This run uses the IHP SG13G2 PDK with a modified .lib file. The gates' delay, capacitance and power values were changed, so the results differ from those of the original IHP SG13G2. The other PDK files (.lef, .gds, wire RC) are unchanged.

<file path="config.mk">
export PLATFORM = ihp-sg13g2
export DESIGN_NAME = param_datapath
export DESIGN_NICKNAME = d
export VERILOG_FILES = /design/src/rtl/param_datapath.sv
export SDC_FILE = /design/constraint.sdc
export NUM_CORES = 2
export LEC_CHECK = 0
export ABC_AREA = 1
export BUFFER_PORTS_ARGS = -buffer_cell sg13g2_buf_2
export CAP_MARGIN = 20
export CORE_ASPECT_RATIO = 1.2
export CORE_MARGIN = 20
export CORE_UTILIZATION = 30
export DETAILED_ROUTE_END_ITERATION = 12
export LIB_FILES = /design/modified/sg13g2_stdcell_typ_1p20V_25C.lib
export PLACE_DENSITY = 0.57
export REMOVE_ABC_BUFFERS = 1
export SLEW_MARGIN = 40
export SYNTH_ARGS = -nofsm -noshare
export SYNTH_HDL_FRONTEND = slang
export SYNTH_MEMORY_MAX_BITS = 65536
export SYNTH_SLANG_ARGS = --single-unit
</file>
<file path="constraint.sdc">
create_clock -name Clock -period 3.5 [get_ports Clock]
set_input_delay 0.35 -clock Clock [delete_from_list [all_inputs] [get_ports Clock]]
set_output_delay 0.35 -clock Clock [all_outputs]
set_load 0.05 [all_outputs]
</file>
<file path="src/rtl/param_datapath.sv">
// rtl/param_datapath.sv - register-file / RAM / ALU datapath with a 4-state command FSM
// Optional status flags are enabled by defining PARAM_DATAPATH_FLAGS_EN.
module param_datapath #(
  parameter int DATA_W = 16,
  parameter int RF_AW  = 4,
  parameter int D_AW   = 8
) (
  input  logic              Clock,
  input  logic              Resetn,
  input  logic              Cmd_valid,
  output logic              Cmd_ready,
  input  logic [1:0]        Cmd_op,
  input  logic [2:0]        ALU_s0,
  input  logic [RF_AW-1:0]  RF_W_Addr,
  input  logic [RF_AW-1:0]  RF_Ra_Addr,
  input  logic [RF_AW-1:0]  RF_Rb_Addr,
  input  logic [D_AW-1:0]   D_Addr,
  output logic              Done,
  output logic [DATA_W-1:0] ALU_inA,
  output logic [DATA_W-1:0] ALU_inB,
  output logic [DATA_W-1:0] ALU_out,
  output logic [1:0]        Flags
);

  localparam int RF_N  = 1 << RF_AW;
  localparam int MEM_N = 1 << D_AW;

  localparam logic [1:0] OP_NOP   = 2'd0;
  localparam logic [1:0] OP_LOAD  = 2'd1;
  localparam logic [1:0] OP_STORE = 2'd2;
  localparam logic [1:0] OP_ALU   = 2'd3;

  typedef enum logic [1:0] {IDLE, EXEC, MEM, WB} state_e;

  state_e             state_q;
  logic               ready_q;
  logic               done_q;
  logic [1:0]         op_q;
  logic [2:0]         sel_q;
  logic [RF_AW-1:0]   w_q;
  logic [RF_AW-1:0]   ra_q;
  logic [RF_AW-1:0]   rb_q;
  logic [D_AW-1:0]    da_q;
  logic [DATA_W-1:0]  ina_q;
  logic [DATA_W-1:0]  inb_q;
  logic [DATA_W-1:0]  out_q;
  logic [DATA_W-1:0]  rdata_q;
  logic [DATA_W-1:0]  rf_q  [RF_N];
  logic [DATA_W-1:0]  mem_q [MEM_N];

  logic [DATA_W-1:0]  opa;
  logic [DATA_W-1:0]  opb;
  logic [DATA_W-1:0]  alu_res;

  // Operands always come from the pre-write register contents, so W==Ra/Rb reads old values.
  assign opa = rf_q[ra_q];
  assign opb = rf_q[rb_q];

  always_comb begin
    alu_res = '0;
    case (sel_q)
      3'd0: alu_res = opa;
      3'd1: alu_res = opa + opb;
      3'd2: alu_res = opa - opb;
      3'd3: alu_res = opa & opb;
      3'd4: alu_res = opa | opb;
      3'd5: alu_res = opa ^ opb;
      3'd6: alu_res = ~opa;
      3'd7: alu_res = opa << 1;
      default: alu_res = '0;
    endcase
  end

  always_ff @(posedge Clock) begin
    if (!Resetn) begin
      state_q <= IDLE;
      ready_q <= 1'b1;
      done_q  <= 1'b0;
      op_q    <= OP_NOP;
      sel_q   <= '0;
      w_q     <= '0;
      ra_q    <= '0;
      rb_q    <= '0;
      da_q    <= '0;
      ina_q   <= '0;
      inb_q   <= '0;
      out_q   <= '0;
      for (int i = 0; i < RF_N; i++) begin
        rf_q[i] <= '0;
      end
    end else begin
      done_q <= 1'b0;
      case (state_q)
        IDLE: begin
          if (Cmd_valid && ready_q) begin
            op_q  <= Cmd_op;
            sel_q <= ALU_s0;
            w_q   <= RF_W_Addr;
            ra_q  <= RF_Ra_Addr;
            rb_q  <= RF_Rb_Addr;
            da_q  <= D_Addr;
            case (Cmd_op)
              OP_NOP: done_q <= 1'b1;
              OP_LOAD: begin
                state_q <= MEM;
                ready_q <= 1'b0;
              end
              OP_STORE, OP_ALU: begin
                state_q <= EXEC;
                ready_q <= 1'b0;
              end
            endcase
          end
        end
        EXEC: begin
          // For STORE the observed result is the word written to RAM.
          ina_q <= opa;
          inb_q <= opb;
          out_q <= (op_q == OP_ALU) ? alu_res : opa;
          if (op_q == OP_ALU) begin
            rf_q[w_q] <= alu_res;
          end
          state_q <= IDLE;
          ready_q <= 1'b1;
          done_q  <= 1'b1;
        end
        MEM: begin
          state_q <= WB;
        end
        WB: begin
          rf_q[w_q] <= rdata_q;
          state_q   <= IDLE;
          ready_q   <= 1'b1;
          done_q    <= 1'b1;
        end
      endcase
    end
  end

  // RAM has no reset; a write is suppressed on any edge where reset is asserted.
  always_ff @(posedge Clock) begin
    rdata_q <= mem_q[da_q];
    if (Resetn && state_q == EXEC && op_q == OP_STORE) begin
      mem_q[da_q] <= opa;
    end
  end

`ifdef PARAM_DATAPATH_FLAGS_EN
  logic [DATA_W:0] sum_ext;
  logic            alu_carry;
  logic [1:0]      flags_q;

  assign sum_ext = {1'b0, opa} + {1'b0, opb};

  always_comb begin
    alu_carry = 1'b0;
    case (sel_q)
      3'd1: alu_carry = sum_ext[DATA_W];
      3'd2: alu_carry = (opa < opb);
      3'd7: alu_carry = opa[DATA_W-1];
      default: alu_carry = 1'b0;
    endcase
  end

  always_ff @(posedge Clock) begin
    if (!Resetn) begin
      flags_q <= 2'b00;
    end else if (state_q == EXEC && op_q == OP_ALU) begin
      flags_q <= {(alu_res == '0), alu_carry};
    end
  end

  assign Flags = flags_q;
`else
  assign Flags = 2'b00;
`endif

  assign Cmd_ready = ready_q;
  assign Done      = done_q;
  assign ALU_inA   = ina_q;
  assign ALU_inB   = inb_q;
  assign ALU_out   = out_q;

endmodule
</file>
<file path="ihp-sg13g2_excerpts/config.mk">
# Excerpt of ihp-sg13g2/config.mk
# The design's config.mk overrides what is set with ?=.
export DONT_USE_CELLS += \
sg13g2_lgcp_1 \
sg13g2_sighold \
sg13g2_slgcp_1 \
sg13g2_dfrbp_2
export IO_PLACER_V ?= Metal2
export IO_PLACER_H ?= Metal3
export MIN_ROUTING_LAYER    ?= Metal2
export MAX_ROUTING_LAYER    ?= Metal5
</file>
<file path="ihp-sg13g2_excerpts/tech.lef">
# Excerpt of ihp-sg13g2/lef/sg13g2_tech.lef
LAYER Metal1
  TYPE ROUTING ;
  DIRECTION HORIZONTAL ;
  PITCH 0.42 ;
  WIDTH 0.16 ;
END Metal1
LAYER Metal2
  TYPE ROUTING ;
  DIRECTION VERTICAL ;
  PITCH 0.48 ;
  WIDTH 0.20 ;
END Metal2
LAYER Metal3
  TYPE ROUTING ;
  DIRECTION HORIZONTAL ;
  PITCH 0.42 ;
  WIDTH 0.20 ;
END Metal3
LAYER Metal4
  TYPE ROUTING ;
  DIRECTION VERTICAL ;
  PITCH 0.48 ;
  WIDTH 0.20 ;
END Metal4
LAYER Metal5
  TYPE ROUTING ;
  DIRECTION HORIZONTAL ;
  PITCH 0.42 ;
  WIDTH 0.20 ;
END Metal5
# Excerpt of ihp-sg13g2/lef/sg13g2_stdcell.lef
SITE CoreSite
  CLASS CORE ;
  SIZE 0.48 BY 3.78 ;
END CoreSite
</file>
<file path="ihp-sg13g2_excerpts/setRC.tcl">
# Excerpt of ihp-sg13g2/setRC.tcl
# Resistance in kohm and capacitance in pF, per um of wire. Final timing uses extracted values instead.
set_layer_rc -layer Metal2 -resistance 2.53519E-03 -capacitance 1.69121E-04
set_layer_rc -layer Metal3 -resistance 1.54329E-03 -capacitance 1.82832E-04
set_layer_rc -layer Metal4 -resistance 6.31424E-04 -capacitance 1.66454E-04
set_layer_rc -layer Metal5 -resistance 6.84051E-04 -capacitance 8.57431E-05
set_wire_rc -signal -resistance 2.07259E-03 -capacitance 1.73072E-04
set_wire_rc -clock -resistance 2.48603E-03 -capacitance 1.44812E-04
</file>
<file path="ihp-sg13g2_excerpts/modified/cells.lib">
/* modified .lib: these are not the original PDK's values */
/* An excerpt, not the whole library; the values are the modified ones that the flow read. Cells:
   for some kinds of gate, the type with the most total area after synthesis. Some cells of the
   worst setup path after synthesis are included. Some of that path's arcs have their delay table,
   with only the index points near the path's slews and loads. The other tables are samples, cut to
   their first index points. Everything else is left out. */
/* /design/modified/sg13g2_stdcell_typ_1p20V_25C.lib (modified) */
library (sg13g2_stdcell_typ_1p20V_25C) {
  delay_model : table_lookup;
  capacitive_load_unit (1,pf);
  leakage_power_unit : "1pW";
  time_unit : "1ns";
  voltage_unit : "1V";
  nom_voltage : 1.2;
  power_lut_template (POWER_7x7ds1) {
    variable_1 : input_transition_time;
    variable_2 : total_output_net_capacitance;
  }
  lu_table_template (TIMING_DELAY_7x7ds1) {
    variable_1 : input_net_transition;
    variable_2 : total_output_net_capacitance;
  }
  power_lut_template (passive_POWER_7x1ds1) {
    variable_1 : input_transition_time;
  }
  cell (sg13g2_a21oi_1) {
    area : 9.072;
    cell_leakage_power : 172.86;
    pin (Y) {
      direction : "output";
      function : "!((A1*A2)+B1)";
      internal_power () {
        related_pin : "B1";
        rise_power (POWER_7x7ds1) {
          index_1 ("0.0186, 0.0966, 0.174");
          index_2 ("0.001, 0.0234");
          values ( \
            "0.00143311, 0.00171904", \
            "0.00139512, 0.00156001", \
            "0.00149353, 0.00151109" \
          );
        }
      }
    }
    pin (A1) {
      direction : "input";
      capacitance : 0.00352629;
    }
    pin (A2) {
      direction : "input";
      capacitance : 0.0035679;
    }
    pin (B1) {
      direction : "input";
      capacitance : 0.0033676;
    }
  }
  cell (sg13g2_a21oi_2) {
    area : 14.5152;
    pin (Y) {
      direction : "output";
      function : "!((A1*A2)+B1)";
      timing () {
        related_pin : "A1";
        timing_sense : negative_unate;
        timing_type : combinational;
        cell_fall (TIMING_DELAY_7x7ds1) {
          index_1 ("0.0186, 0.0966, 0.174");
          index_2 ("0.001, 0.0468");
          values ( \
            "0.0378992, 0.14031", \
            "0.0669101, 0.184443", \
            "0.0846986, 0.223113" \
          );
        }
      }
    }
    pin (A1) {
      direction : "input";
      capacitance : 0.00680126;
    }
    pin (A2) {
      direction : "input";
      capacitance : 0.00711393;
    }
    pin (B1) {
      direction : "input";
      capacitance : 0.00659893;
    }
  }
  cell (sg13g2_and2_1) {
    area : 9.072;
    cell_leakage_power : 298.614;
    pin (X) {
      direction : "output";
      function : "(A*B)";
      timing () {
        related_pin : "A";
        timing_sense : positive_unate;
        timing_type : combinational;
        cell_fall (TIMING_DELAY_7x7ds1) {
          index_1 ("0.0186, 0.0966");
          index_2 ("0.001, 0.0234");
          values ( \
            "0.0524339, 0.104437", \
            "0.0836419, 0.136942" \
          );
        }
      }
    }
    pin (A) {
      direction : "input";
      capacitance : 0.00213575;
    }
    pin (B) {
      direction : "input";
      capacitance : 0.00213034;
    }
  }
  cell (sg13g2_buf_1) {
    area : 7.2576;
    cell_leakage_power : 156.65;
    pin (X) {
      direction : "output";
      function : "A";
    }
    pin (A) {
      direction : "input";
      capacitance : 0.00282924;
    }
  }
  cell (sg13g2_buf_16) {
    area : 45.36;
    pin (X) {
      direction : "output";
      function : "A";
      timing () {
        related_pin : "A";
        timing_sense : positive_unate;
        timing_type : combinational;
        cell_rise (TIMING_DELAY_7x7ds1) {
          index_1 ("0.0966, 0.174");
          index_2 ("0.001, 0.3744, 0.624");
          values ( \
            "0.0992266, 0.178903, 0.225509", \
            "0.125108, 0.20692, 0.25332" \
          );
        }
      }
    }
    pin (A) {
      direction : "input";
      capacitance : 0.0213124;
    }
  }
  cell (sg13g2_dfrbpq_1) {
    area : 48.9888;
    cell_leakage_power : 1148.66;
    pin (Q) {
      direction : "output";
      function : "IQ";
      timing () {
        related_pin : "CLK";
        timing_sense : non_unate;
        timing_type : rising_edge;
        cell_rise (TIMING_DELAY_7x7ds1) {
          index_1 ("0.0186, 0.0966");
          index_2 ("0.001, 0.0234");
          values ( \
            "0.179759, 0.254789", \
            "0.222965, 0.298657" \
          );
        }
      }
    }
    pin (CLK) {
      direction : "input";
      capacitance : 0.00307434;
      internal_power () {
        rise_power (passive_POWER_7x1ds1) {
          index_1 ("0.0186, 0.0966, 0.174");
          values ( \
            "0.00905838, 0.00874161, 0.00876326" \
          );
        }
      }
    }
    pin (D) {
      direction : "input";
      capacitance : 0.00157578;
    }
    pin (RESET_B) {
      direction : "input";
      capacitance : 0.00564619;
    }
    ff (IQ,IQN) {
      clear : "RESET_B'";
      clocked_on : "CLK";
      next_state : "D";
    }
  }
  cell (sg13g2_inv_1) {
    area : 5.4432;
    cell_leakage_power : 82.5342;
    pin (Y) {
      direction : "output";
      function : "!(A)";
    }
    pin (A) {
      direction : "input";
      capacitance : 0.00263805;
    }
  }
  cell (sg13g2_inv_2) {
    area : 7.2576;
    pin (Y) {
      direction : "output";
      function : "!(A)";
      timing () {
        related_pin : "A";
        timing_sense : negative_unate;
        timing_type : combinational;
        cell_fall (TIMING_DELAY_7x7ds1) {
          index_1 ("0.0186, 0.0966");
          index_2 ("0.001, 0.0468");
          values ( \
            "0.0181679, 0.0752502", \
            "0.035929, 0.123111" \
          );
        }
      }
    }
    pin (A) {
      direction : "input";
      capacitance : 0.00522089;
    }
  }
  cell (sg13g2_mux2_1) {
    area : 18.144;
    cell_leakage_power : 596.14;
    pin (X) {
      direction : "output";
      function : "(!S*A0)+(S*A1)";
      timing () {
        related_pin : "A0";
        timing_sense : positive_unate;
        timing_type : combinational;
        cell_rise (TIMING_DELAY_7x7ds1) {
          index_1 ("0.0186, 0.0966, 0.174");
          index_2 ("0.001, 0.0234, 0.039");
          values ( \
            "0.0785401, 0.148746, 0.192875", \
            "0.113845, 0.184382, 0.228606", \
            "0.13787, 0.209294, 0.253661" \
          );
        }
      }
    }
    pin (A0) {
      direction : "input";
      capacitance : 0.00325324;
    }
    pin (A1) {
      direction : "input";
      capacitance : 0.00337499;
    }
    pin (S) {
      direction : "input";
      capacitance : 0.00590886;
    }
  }
  cell (sg13g2_nand2_1) {
    area : 7.2576;
    cell_leakage_power : 151.929;
    pin (Y) {
      direction : "output";
      function : "!(A*B)";
    }
    pin (A) {
      direction : "input";
      capacitance : 0.00245304;
    }
    pin (B) {
      direction : "input";
      capacitance : 0.0025314;
    }
  }
  cell (sg13g2_nand3_1) {
    area : 9.072;
    pin (Y) {
      direction : "output";
      function : "!(A*B*C)";
      timing () {
        related_pin : "A";
        timing_sense : negative_unate;
        timing_type : combinational;
        cell_fall (TIMING_DELAY_7x7ds1) {
          index_1 ("0.0186, 0.0966");
          index_2 ("0.001, 0.0234");
          values ( \
            "0.0663337, 0.272167", \
            "0.104825, 0.327792" \
          );
        }
      }
    }
    pin (A) {
      direction : "input";
      capacitance : 0.0024478;
    }
    pin (B) {
      direction : "input";
      capacitance : 0.00255807;
    }
    pin (C) {
      direction : "input";
      capacitance : 0.00253229;
    }
  }
  cell (sg13g2_nor2_1) {
    area : 7.2576;
    cell_leakage_power : 136.824;
    pin (Y) {
      direction : "output";
      function : "!(A+B)";
      internal_power () {
        related_pin : "B";
        rise_power (POWER_7x7ds1) {
          index_1 ("0.0186, 0.0966");
          index_2 ("0.001, 0.0234, 0.039");
          values ( \
            "0.00191086, 0.00226826, 0.00227041", \
            "0.0018395, 0.00205158, 0.00208197" \
          );
        }
      }
    }
    pin (A) {
      direction : "input";
      capacitance : 0.00310149;
    }
    pin (B) {
      direction : "input";
      capacitance : 0.00297744;
    }
  }
  cell (sg13g2_nor2_2) {
    area : 10.8864;
    pin (Y) {
      direction : "output";
      function : "!(A+B)";
      timing () {
        related_pin : "A";
        timing_sense : negative_unate;
        timing_type : combinational;
        cell_rise (TIMING_DELAY_7x7ds1) {
          index_1 ("0.0186, 0.0966, 0.174");
          index_2 ("0.001, 0.0234");
          values ( \
            "0.0673648, 0.181607", \
            "0.107265, 0.234096", \
            "0.12755, 0.274848" \
          );
        }
      }
    }
    pin (A) {
      direction : "input";
      capacitance : 0.00591939;
    }
    pin (B) {
      direction : "input";
      capacitance : 0.00571641;
    }
  }
  cell (sg13g2_o21ai_1) {
    area : 9.072;
    cell_leakage_power : 216.554;
    pin (Y) {
      direction : "output";
      function : "!((A1+A2)*B1)";
      timing () {
        related_pin : "A1";
        timing_sense : negative_unate;
        timing_type : combinational;
        cell_rise (TIMING_DELAY_7x7ds1) {
          index_1 ("0.0186, 0.0966");
          index_2 ("0.001, 0.0234");
          values ( \
            "0.0935781, 0.313078", \
            "0.133488, 0.358445" \
          );
        }
      }
    }
    pin (A1) {
      direction : "input";
      capacitance : 0.00421444;
    }
    pin (A2) {
      direction : "input";
      capacitance : 0.00417575;
    }
    pin (B1) {
      direction : "input";
      capacitance : 0.00401204;
    }
  }
  cell (sg13g2_or4_1) {
    area : 14.5152;
    cell_leakage_power : 174.994;
    pin (X) {
      direction : "output";
      function : "(A+B+C+D)";
      timing () {
        related_pin : "A";
        timing_sense : positive_unate;
        timing_type : combinational;
        cell_rise (TIMING_DELAY_7x7ds1) {
          index_1 ("0.0186, 0.0966, 0.174");
          index_2 ("0.001, 0.0234");
          values ( \
            "0.0979475, 0.198927", \
            "0.160414, 0.261171", \
            "0.203579, 0.306127" \
          );
        }
      }
    }
    pin (A) {
      direction : "input";
      capacitance : 0.00261373;
    }
    pin (B) {
      direction : "input";
      capacitance : 0.00252212;
    }
    pin (C) {
      direction : "input";
      capacitance : 0.00248903;
    }
    pin (D) {
      direction : "input";
      capacitance : 0.00240611;
    }
  }
  cell (sg13g2_tiehi) {
    area : 7.2576;
    cell_leakage_power : 139.359;
    pin (L_HI) {
      direction : "output";
      function : "1";
    }
  }
  cell (sg13g2_xnor2_1) {
    area : 14.5152;
    cell_leakage_power : 249.302;
    pin (Y) {
      direction : "output";
      function : "!(A^B)";
      timing () {
        related_pin : "A";
        timing_sense : non_unate;
        timing_type : combinational;
        cell_rise (TIMING_DELAY_7x7ds1) {
          index_1 ("0.0186, 0.0966, 0.174");
          index_2 ("0.001, 0.0234, 0.039");
          values ( \
            "0.0630995, 0.216241, 0.320563", \
            "0.0950478, 0.253556, 0.3583", \
            "0.114895, 0.285786, 0.391434" \
          );
        }
      }
    }
    pin (A) {
      direction : "input";
      capacitance : 0.00624019;
    }
    pin (B) {
      direction : "input";
      capacitance : 0.00564802;
    }
  }
}
</file>
The following results are with the modified .lib, not the original.
### Word-level counts from Yosys, hierarchy flattened

Memories as Yosys holds them, arrays and structs flattened. A register that Yosys moved wholly into a read port is not among the register bits.
Cells that the tools add are included.

* bits in registers: 77
* RAM bits: 4352
* bits of input ports: 28
* output and inout bits: 52
* logic and storage cells: 82
* memories: 2

Memory list
* mem_q: words 256, width 16, read ports 1, clocked after Yosys merged registers in 1, wr ports 1, RTL line 49 `logic [DATA_W-1:0] mem_q [MEM_N];`
* rf_q: words 16, width 16, read ports 2, clocked after Yosys merged registers in 2, wr ports 16, RTL line 48 `logic [DATA_W-1:0] rf_q [RF_N];`

* add/subtract/negate cells: 2
* equality and inequality tests: 18
* mux-type cells: 29
* bitwise gates (word level): 5
* reduce and logical (&&, ||, !) cells: 14

Operators with widths (number)
* $pmux 16 s8: 1
* $mux 16: 3
* $mux 4: 5
* $add 16x16->16: 1
* $and 16x16->16: 1
* $not 16->16: 1
* $or 16x16->16: 1
* $reduce_or 16->1: 1
* $sub 16x16->16: 1
* $xor 16x16->16: 1
* $mux 1: 15
* $eq 2x2->1 const B: 6
* $eq 3x3->1 const B: 4
* $eq 3x2->1 const B: 2
* $pmux 2 s3: 1
* $eq 2x1->1 const B: 2
* $logic_not 2->1: 2
* $ne 2x2->1 const B: 2
* $pmux 1 s2: 2
* $pmux 2 s2: 1
* $reduce_and 2->1: 2
* $reduce_or 2->1: 2
* $eq 3x1->1 const B: 1
* $logic_and 1x1->1: 3
* 7 further kinds: 7

### Depth between registers and ports, before layout

* depth in word-level cells: 8
* mapped depth: 39
* depth with buffers taken out: 31

### Worst setup path after synthesis

OpenSTA, ideal clock, no wires.

* kind: flip-flop to flip-flop
* start point: register with a tool-made name
* end point: memory rf_q[1][15]
* setup time: 0.134 ns
* arrival time: 3.631 ns
* data required time: 3.366 ns
* setup slack: -0.265 ns
* stages on the path, launching flop included: 36
* buffers on the path: 9
* period minus slack after synthesis: 3.765 ns
* cell sequence: dfrbpq_1 > buf_16 > inv_8 > buf_16 > buf_16 > o21ai_1 > nand3_1 > a21oi_2 > a21oi_2 > a21oi_2 > o21ai_1 > a21oi_2 > and2_1 > buf_2 > nand2_2 > a21oi_2 > nand2_2 > a21oi_2 > and2_1 > buf_2 > and2_2 > buf_8 > o21ai_1 > xnor2_1 > and2_1 > buf_4 > nor2_2 > nand2_2 > a21oi_2 > a21oi_1 > a21oi_2 > a21oi_2 > buf_8 > buf_16 > a21oi_2 > inv_2

RTL lines (RTL line)
* end: declaration: 48

### The excerpt's cells in the synthesized netlist

Instances and area
* dfrbpq_1: number 4453, area of all instances 218147.1 um2
* a21oi_1: number 4780, area of all instances 43364.2 um2
* nor2_1: number 4010, area of all instances 29103.0 um2
* buf_1: number 2286, area of all instances 16590.9 um2
* nand2_1: number 1261, area of all instances 9151.8 um2
* o21ai_1: number 754, area of all instances 6840.3 um2
* inv_1: number 538, area of all instances 2928.4 um2
* or4_1: number 157, area of all instances 2278.9 um2
* nand3_1: number 81, area of all instances 734.8 um2
* a21oi_2: number 33, area of all instances 479.0 um2
* buf_16: number 8, area of all instances 362.9 um2
* and2_1: number 36, area of all instances 326.6 um2
* xnor2_1: number 21, area of all instances 304.8 um2
* nor2_2: number 13, area of all instances 141.5 um2
* inv_2: number 14, area of all instances 101.6 um2
* mux2_1: number 4, area of all instances 72.6 um2
* tiehi: number 1, area of all instances 7.3 um2
* other types (22): number 2893, area of all instances 31820.6 um2
* total: number 21343, area of all instances 362756.3 um2

### Worst setup path after synthesis, arc by arc

OpenSTA, ideal clock, no wires.

* kind: flip-flop to flip-flop
* launch clock arrival: 0.0000 ns

Arcs
* dfrbpq_1: pins CLK->Q, edge in and out rise->rise, input slew 0.0000 ns, fanout 1, load 0.0217 pF, cell delay 0.2385 ns, output arrival 0.2385 ns
* buf_16: pins A->X, edge in and out rise->rise, input slew 0.1110 ns, fanout 3, load 0.0452 pF, cell delay 0.1135 ns, output arrival 0.3520 ns
* inv_8: pins A->Y, edge in and out rise->fall, input slew 0.0311 ns, fanout 3, load 0.0258 pF, cell delay 0.0278 ns, output arrival 0.3799 ns
* buf_16: pins A->X, edge in and out fall->fall, input slew 0.0192 ns, fanout 10, load 0.0642 pF, cell delay 0.0792 ns, output arrival 0.4590 ns
* buf_16: pins A->X, edge in and out fall->fall, input slew 0.0296 ns, fanout 10, load 0.0353 pF, cell delay 0.0789 ns, output arrival 0.5380 ns
* o21ai_1: pins A1->Y, edge in and out fall->rise, input slew 0.0243 ns, fanout 1, load 0.0025 pF, cell delay 0.1110 ns, output arrival 0.6490 ns
* nand3_1: pins A->Y, edge in and out rise->fall, input slew 0.0917 ns, fanout 1, load 0.0070 pF, cell delay 0.1619 ns, output arrival 0.8109 ns
* a21oi_2: pins A2->Y, edge in and out fall->rise, input slew 0.1389 ns, fanout 5, load 0.0232 pF, cell delay 0.1664 ns, output arrival 0.9772 ns
* a21oi_2: pins A1->Y, edge in and out rise->fall, input slew 0.1352 ns, fanout 2, load 0.0121 pF, cell delay 0.1067 ns, output arrival 1.0839 ns
* a21oi_2: pins B1->Y, edge in and out fall->rise, input slew 0.0763 ns, fanout 2, load 0.0098 pF, cell delay 0.0913 ns, output arrival 1.1752 ns
* o21ai_1: pins B1->Y, edge in and out rise->fall, input slew 0.0784 ns, fanout 2, load 0.0121 pF, cell delay 0.1405 ns, output arrival 1.3158 ns
* a21oi_2: pins B1->Y, edge in and out fall->rise, input slew 0.1260 ns, fanout 2, load 0.0078 pF, cell delay 0.0994 ns, output arrival 1.4151 ns
* [... 12 more ...]
* and2_1: pins A->X, edge in and out fall->fall, input slew 0.0904 ns, fanout 1, load 0.0044 pF, cell delay 0.0893 ns, output arrival 2.6634 ns
* buf_4: pins A->X, edge in and out fall->fall, input slew 0.0250 ns, fanout 3, load 0.0122 pF, cell delay 0.0777 ns, output arrival 2.7410 ns
* nor2_2: pins A->Y, edge in and out fall->rise, input slew 0.0262 ns, fanout 4, load 0.0154 pF, cell delay 0.1454 ns, output arrival 2.8864 ns
* nand2_2: pins B->Y, edge in and out rise->fall, input slew 0.1508 ns, fanout 1, load 0.0069 pF, cell delay 0.1250 ns, output arrival 3.0114 ns
* a21oi_2: pins A1->Y, edge in and out fall->rise, input slew 0.0717 ns, fanout 1, load 0.0035 pF, cell delay 0.0705 ns, output arrival 3.0819 ns
* a21oi_1: pins A1->Y, edge in and out rise->fall, input slew 0.0577 ns, fanout 1, load 0.0069 pF, cell delay 0.0846 ns, output arrival 3.1665 ns
* a21oi_2: pins A1->Y, edge in and out fall->rise, input slew 0.0734 ns, fanout 2, load 0.0102 pF, cell delay 0.0929 ns, output arrival 3.2594 ns
* a21oi_2: pins A1->Y, edge in and out rise->fall, input slew 0.0881 ns, fanout 1, load 0.0105 pF, cell delay 0.0878 ns, output arrival 3.3472 ns
* buf_8: pins A->X, edge in and out fall->fall, input slew 0.0638 ns, fanout 7, load 0.0423 pF, cell delay 0.1052 ns, output arrival 3.4525 ns
* buf_16: pins A->X, edge in and out fall->fall, input slew 0.0346 ns, fanout 10, load 0.0687 pF, cell delay 0.0878 ns, output arrival 3.5402 ns
* a21oi_2: pins A1->Y, edge in and out fall->rise, input slew 0.0309 ns, fanout 1, load 0.0053 pF, cell delay 0.0625 ns, output arrival 3.6027 ns
* inv_2: pins A->Y, edge in and out rise->fall, input slew 0.0579 ns, fanout 1, load 0.0016 pF, cell delay 0.0280 ns, output arrival 3.6307 ns

* arrival time: 3.6307 ns
* data required time: 3.3660 ns
* setup slack: -0.2648 ns

The following results are with the modified .lib, not the original.
==> metrics.log <==
[metrics] first-pass GRT wire length: 1440 mm
[metrics] Slew Limit Headroom: a little over half
[metrics] Total Power Consumption: roughly 120 mW
[metrics] footprint of the multi-input gates: 124000 um^2
[metrics] placed instance area: 420000 um^2
[metrics] worst r2r path cells: 32
[metrics] failing checks: fanout limit, setup timing
[metrics] IO Port Bufs: 77
[metrics] Synth cell types: 39
[metrics] area share of the largest cell type after synthesis: 60.1%
[metrics] largest net degree at the start of global routing: 17
[metrics] area of the die: 1300000 um^2
[metrics] sum of negative setup slack: -50450 ps
[metrics] clock-pin slew reported for the worst setup and hold paths after clock tree synthesis: 30 ps
[metrics] routed length per instance: 35.3 um
[metrics] worst hold path startpoint: op_q[1]$_SDFFE_PN0P_
[metrics] RSZ-0062 raised after global routing: true
[metrics] delay of the slowest cell on the worst path: 250 ps
[metrics] Metal4 wire length: 68.8 mm
[metrics] static leakage: between 100000 and 150000 nW
[metrics] sink of the worst hold path: op_q[1]$_SDFFE_PN0P_
[metrics] CTS H-tree lvls: 7
[metrics] final-layout fill cell count: 74800
[metrics] antenna violations before repair: 45
[metrics] total instance count after detailed placement: around 28000
[metrics] final-stage net count: 28900
[metrics] area of all placed cells without fillers: 460000 um^2
[metrics] number of ports placed on the die boundary: 80
[metrics] startpoint types: register
[metrics] setup slack after layout: -557 ps
[metrics] total via count after detailed routing: 181000
[metrics] synthesized flop and latch total: 4453
[metrics] non-filler cells, final: between 20000 and 30000
[metrics] Routed WL: ~1000 mm
[metrics] end-of-flow core utilization: a little under two fifths
[metrics] Overall Global Routing Usage: 9.76%
[metrics] per-cell via count in the routed design: 6.25
[metrics] cell count after synthesis: 21300
[metrics] Worst Setup Slack post-DPL: -631 ps
[metrics] max-cap violations: 0
[metrics] Critical Path Most Common Cell: a21oi_2
[metrics] share of post-route cells with drive strength above 1: 10.0%
[metrics] gpl congestion: 0.514
[metrics] status: finished, violations left
[metrics] Inserted Clock Buffers: 754
[metrics] HPWL after DPL: ~800 mm
[metrics] capture point of the worst reg-to-reg path: rf_q[3][12]$_SDFFCE_PN0P_
[metrics] category of the worst setup path capture point: register
[metrics] Final setup violation count: 137
[metrics] insertion delay of the later-clocked pin in the worst-skew pair: 730 ps
[metrics] cell count of the worst hold path: 2
[metrics] required time worst endpoint: between 4000 and 5000 ps
[metrics] tap cell count: 0
[metrics] Least-Margin Pin Slew: 1150 ps
[metrics] worst-case clock buffer depth: 5
[metrics] Yosys Warn Count: 1
[metrics] Final Slew Violations: 0
[metrics] cell accounting for the most synthesized area: dfrbpq_1
[metrics] initial core utilization: 30.1%
[metrics] combined flip-flop and latch cell area: 218000 um^2
[metrics] combined area of all synthesized cells: 363000 um^2
[metrics] Hold/Removal Path Class: reg -> reg
[metrics] Metal2 WL: 520 mm
[metrics] overall die width: 1.04 mm
[metrics] largest cells by area after synthesis: dfrbpq_1, a21oi_1, nor2_1, a22oi_1, buf_1
[metrics] sequential share of the synthesized area: 60.1%
[metrics] worst vdd rail ir drop: 0.00880 V
[metrics] final number of hold-violating endpoints: 0
[metrics] DR pass1 iterations: 5
[metrics] Clk Tree Root Cell: buf_16
[metrics] Post-Route Hold Slack: 348 ps
[metrics] Worst Path Class, Setup: reg -> reg
[metrics] Max Clk Rate: 0.246 GHz
[metrics] Worst Path Max Fanout: 8
[metrics] Power Dens Cells: roughly 270 nW/um^2
[metrics] residual antenna-violating net count after detailed routing: 0
[metrics] Slowest cell on crit path: nand3_1
[metrics] synthesized area per cell: 17.0 um^2
[metrics] clk_skew: 79.6 ps
[metrics] clock tree from TritonCTS: done
[metrics] placeable core area: approximately 1200000 um^2
[metrics] iteration-0 DRC count of the detailed router: 12800
[metrics] top-count cell post-synth: a21oi_1
[metrics] worst path arrival time: 4600 ps
[metrics] via count of the first global-routing pass: 176000
[metrics] floorplan row count: 318
[metrics] part of the cycle the worst path needs: 116%
[metrics] height of the die: 1.24 mm
[metrics] most frequent cells after synthesis: a21oi_1, dfrbpq_1, nor2_1
[metrics] reg2reg setup slack: -560 ps
[metrics] clk sinks: about 4500
[metrics] primary flip-flop cell chosen by synthesis mapping: dfrbpq_1
[metrics] Congestion Overflow GR: 0
[metrics] Metal3 wire length: 432 mm
[metrics] minimum period implied by the final worst setup slack: between 4000 and 5000 ps
[metrics] area growth from synthesis to layout: 26.9%
[metrics] number of max-fanout violations in the final report: 6
[metrics] DRC violation count after routing: 0
[where the power goes]
part	total (mW)	switching (mW)	internal (mW)
logic	11.7	8.63	3.02
registers	56.9	0.0934	56.8
clock network	53.7	18.7	34.9
[worst max path at each step]
stage                    startpoint                         to  slack (ps)  cells after the start
6_report                   register  rf_q[3][12]$_SDFFCE_PN0P_        -560                     32
5_1_grt                    register   rf_q[6][1]$_SDFFCE_PN0P_        -700                     34
4_1_cts                    register  rf_q[7][14]$_SDFFCE_PN0P_        -290                     34
3_5_place_dp   da_q[2]$_SDFFE_PN0P_         rdata_q[3]$_DFF_P_        -630                     13
3_3_place_gp               register  rf_q[6][12]$_SDFFCE_PN0P_        -740                     28
2_1_floorplan  da_q[0]$_SDFFE_PN0P_    mem_q[17][10]$_DFFE_PP_      -40280                      8
[cells in the final DEF (no fill, tap or decap), drive strengths merged, types with 2 or more instances in the layout]
cell type,n
mux2,4
inv,556
or2,5
nand2b,28
a221oi,19
tiehi,4453
dlygate4sd3,42
or4,157
o21ai,754
antennanp,15
xnor2,21
a22oi,2601
nor2,4023
a21oi,4813
nand3,81
buf,5528
nand2,1271
dfrbpq,4453
nor4,16
nand3b,26
nand4,10
tielo,2
nor3,14
a21o,2
nor2b,4
and2,37
[area by class of cell]
type                       instances  area share [%]
antenna                           15          0.0177
clock buffer                     799            7.87
clock inverter                     1         0.00236
inverter                         555           0.683
multi-input combinational      13900            26.8
sequential                      4453            47.4
tie                             4455            7.02
timing repair buffer            4771            10.2
[timing repair]
action / CTS / global route
setup buffers: 41 / 66
gates resized for setup: 185 / 401
pin swaps: 38 / 108
hold endpoints to repair: 48 / 2
hold buffers: 40 / 2
setup endpoints to repair: 1836 / 2556
[state kept, by name, summed over array words and instances (netlist names), named ones only]
name and count:
ALU_out 16, rb_q 4, w_q 4, da_q 8
sel_q 3, ALU_inA 16, rf_q 256, state_q 2
rdata_q 16, op_q 2, Cmd_ready 1, mem_q 4096
Done 1, ra_q 4, ALU_inB 16
[critical path: cells and delay by family, from the launching register on]
family / cells / cell delay (ps)
AOI/OAI and AO/OA: 12 / 1530
xor gates and xnor gates: 1 / 100
buffers and inverters: 12 / 1060
DFF: 1 / 240
and+or+nand+nor: 7 / 990
[routing by layer]
| metal | global-route usage, % | up-vias | share of wire (%) |
|---|---|---|---|
| Metal5 | 0.0131 | - | 0.15 |
| Metal4 | 0.884 | 148 | 6.7 |
| Metal3 | 15.1 | 6186 | 42 |
| Metal2 | 23.8 | 86100 | 51 |
| Metal1 | - | 88400 | - |
[kinds of logic (layout without fill, tap and decap cells)]
family / count (synthesis) / count (layout) / synth area share, %
compound gates: 8189 / 8189 / 21.8
simple gates: 5674 / 5674 / 11.8
flops: 4453 / 4453 / 60.1
buf+inv: 2999 / 6126 / 6.08
xor+xnor: 22 / 22 / 0.0880
mux: 4 / 4 / 0.0200
other cells: 2 / 4470 / 0.00400
(Power assumes the default switching activity.)
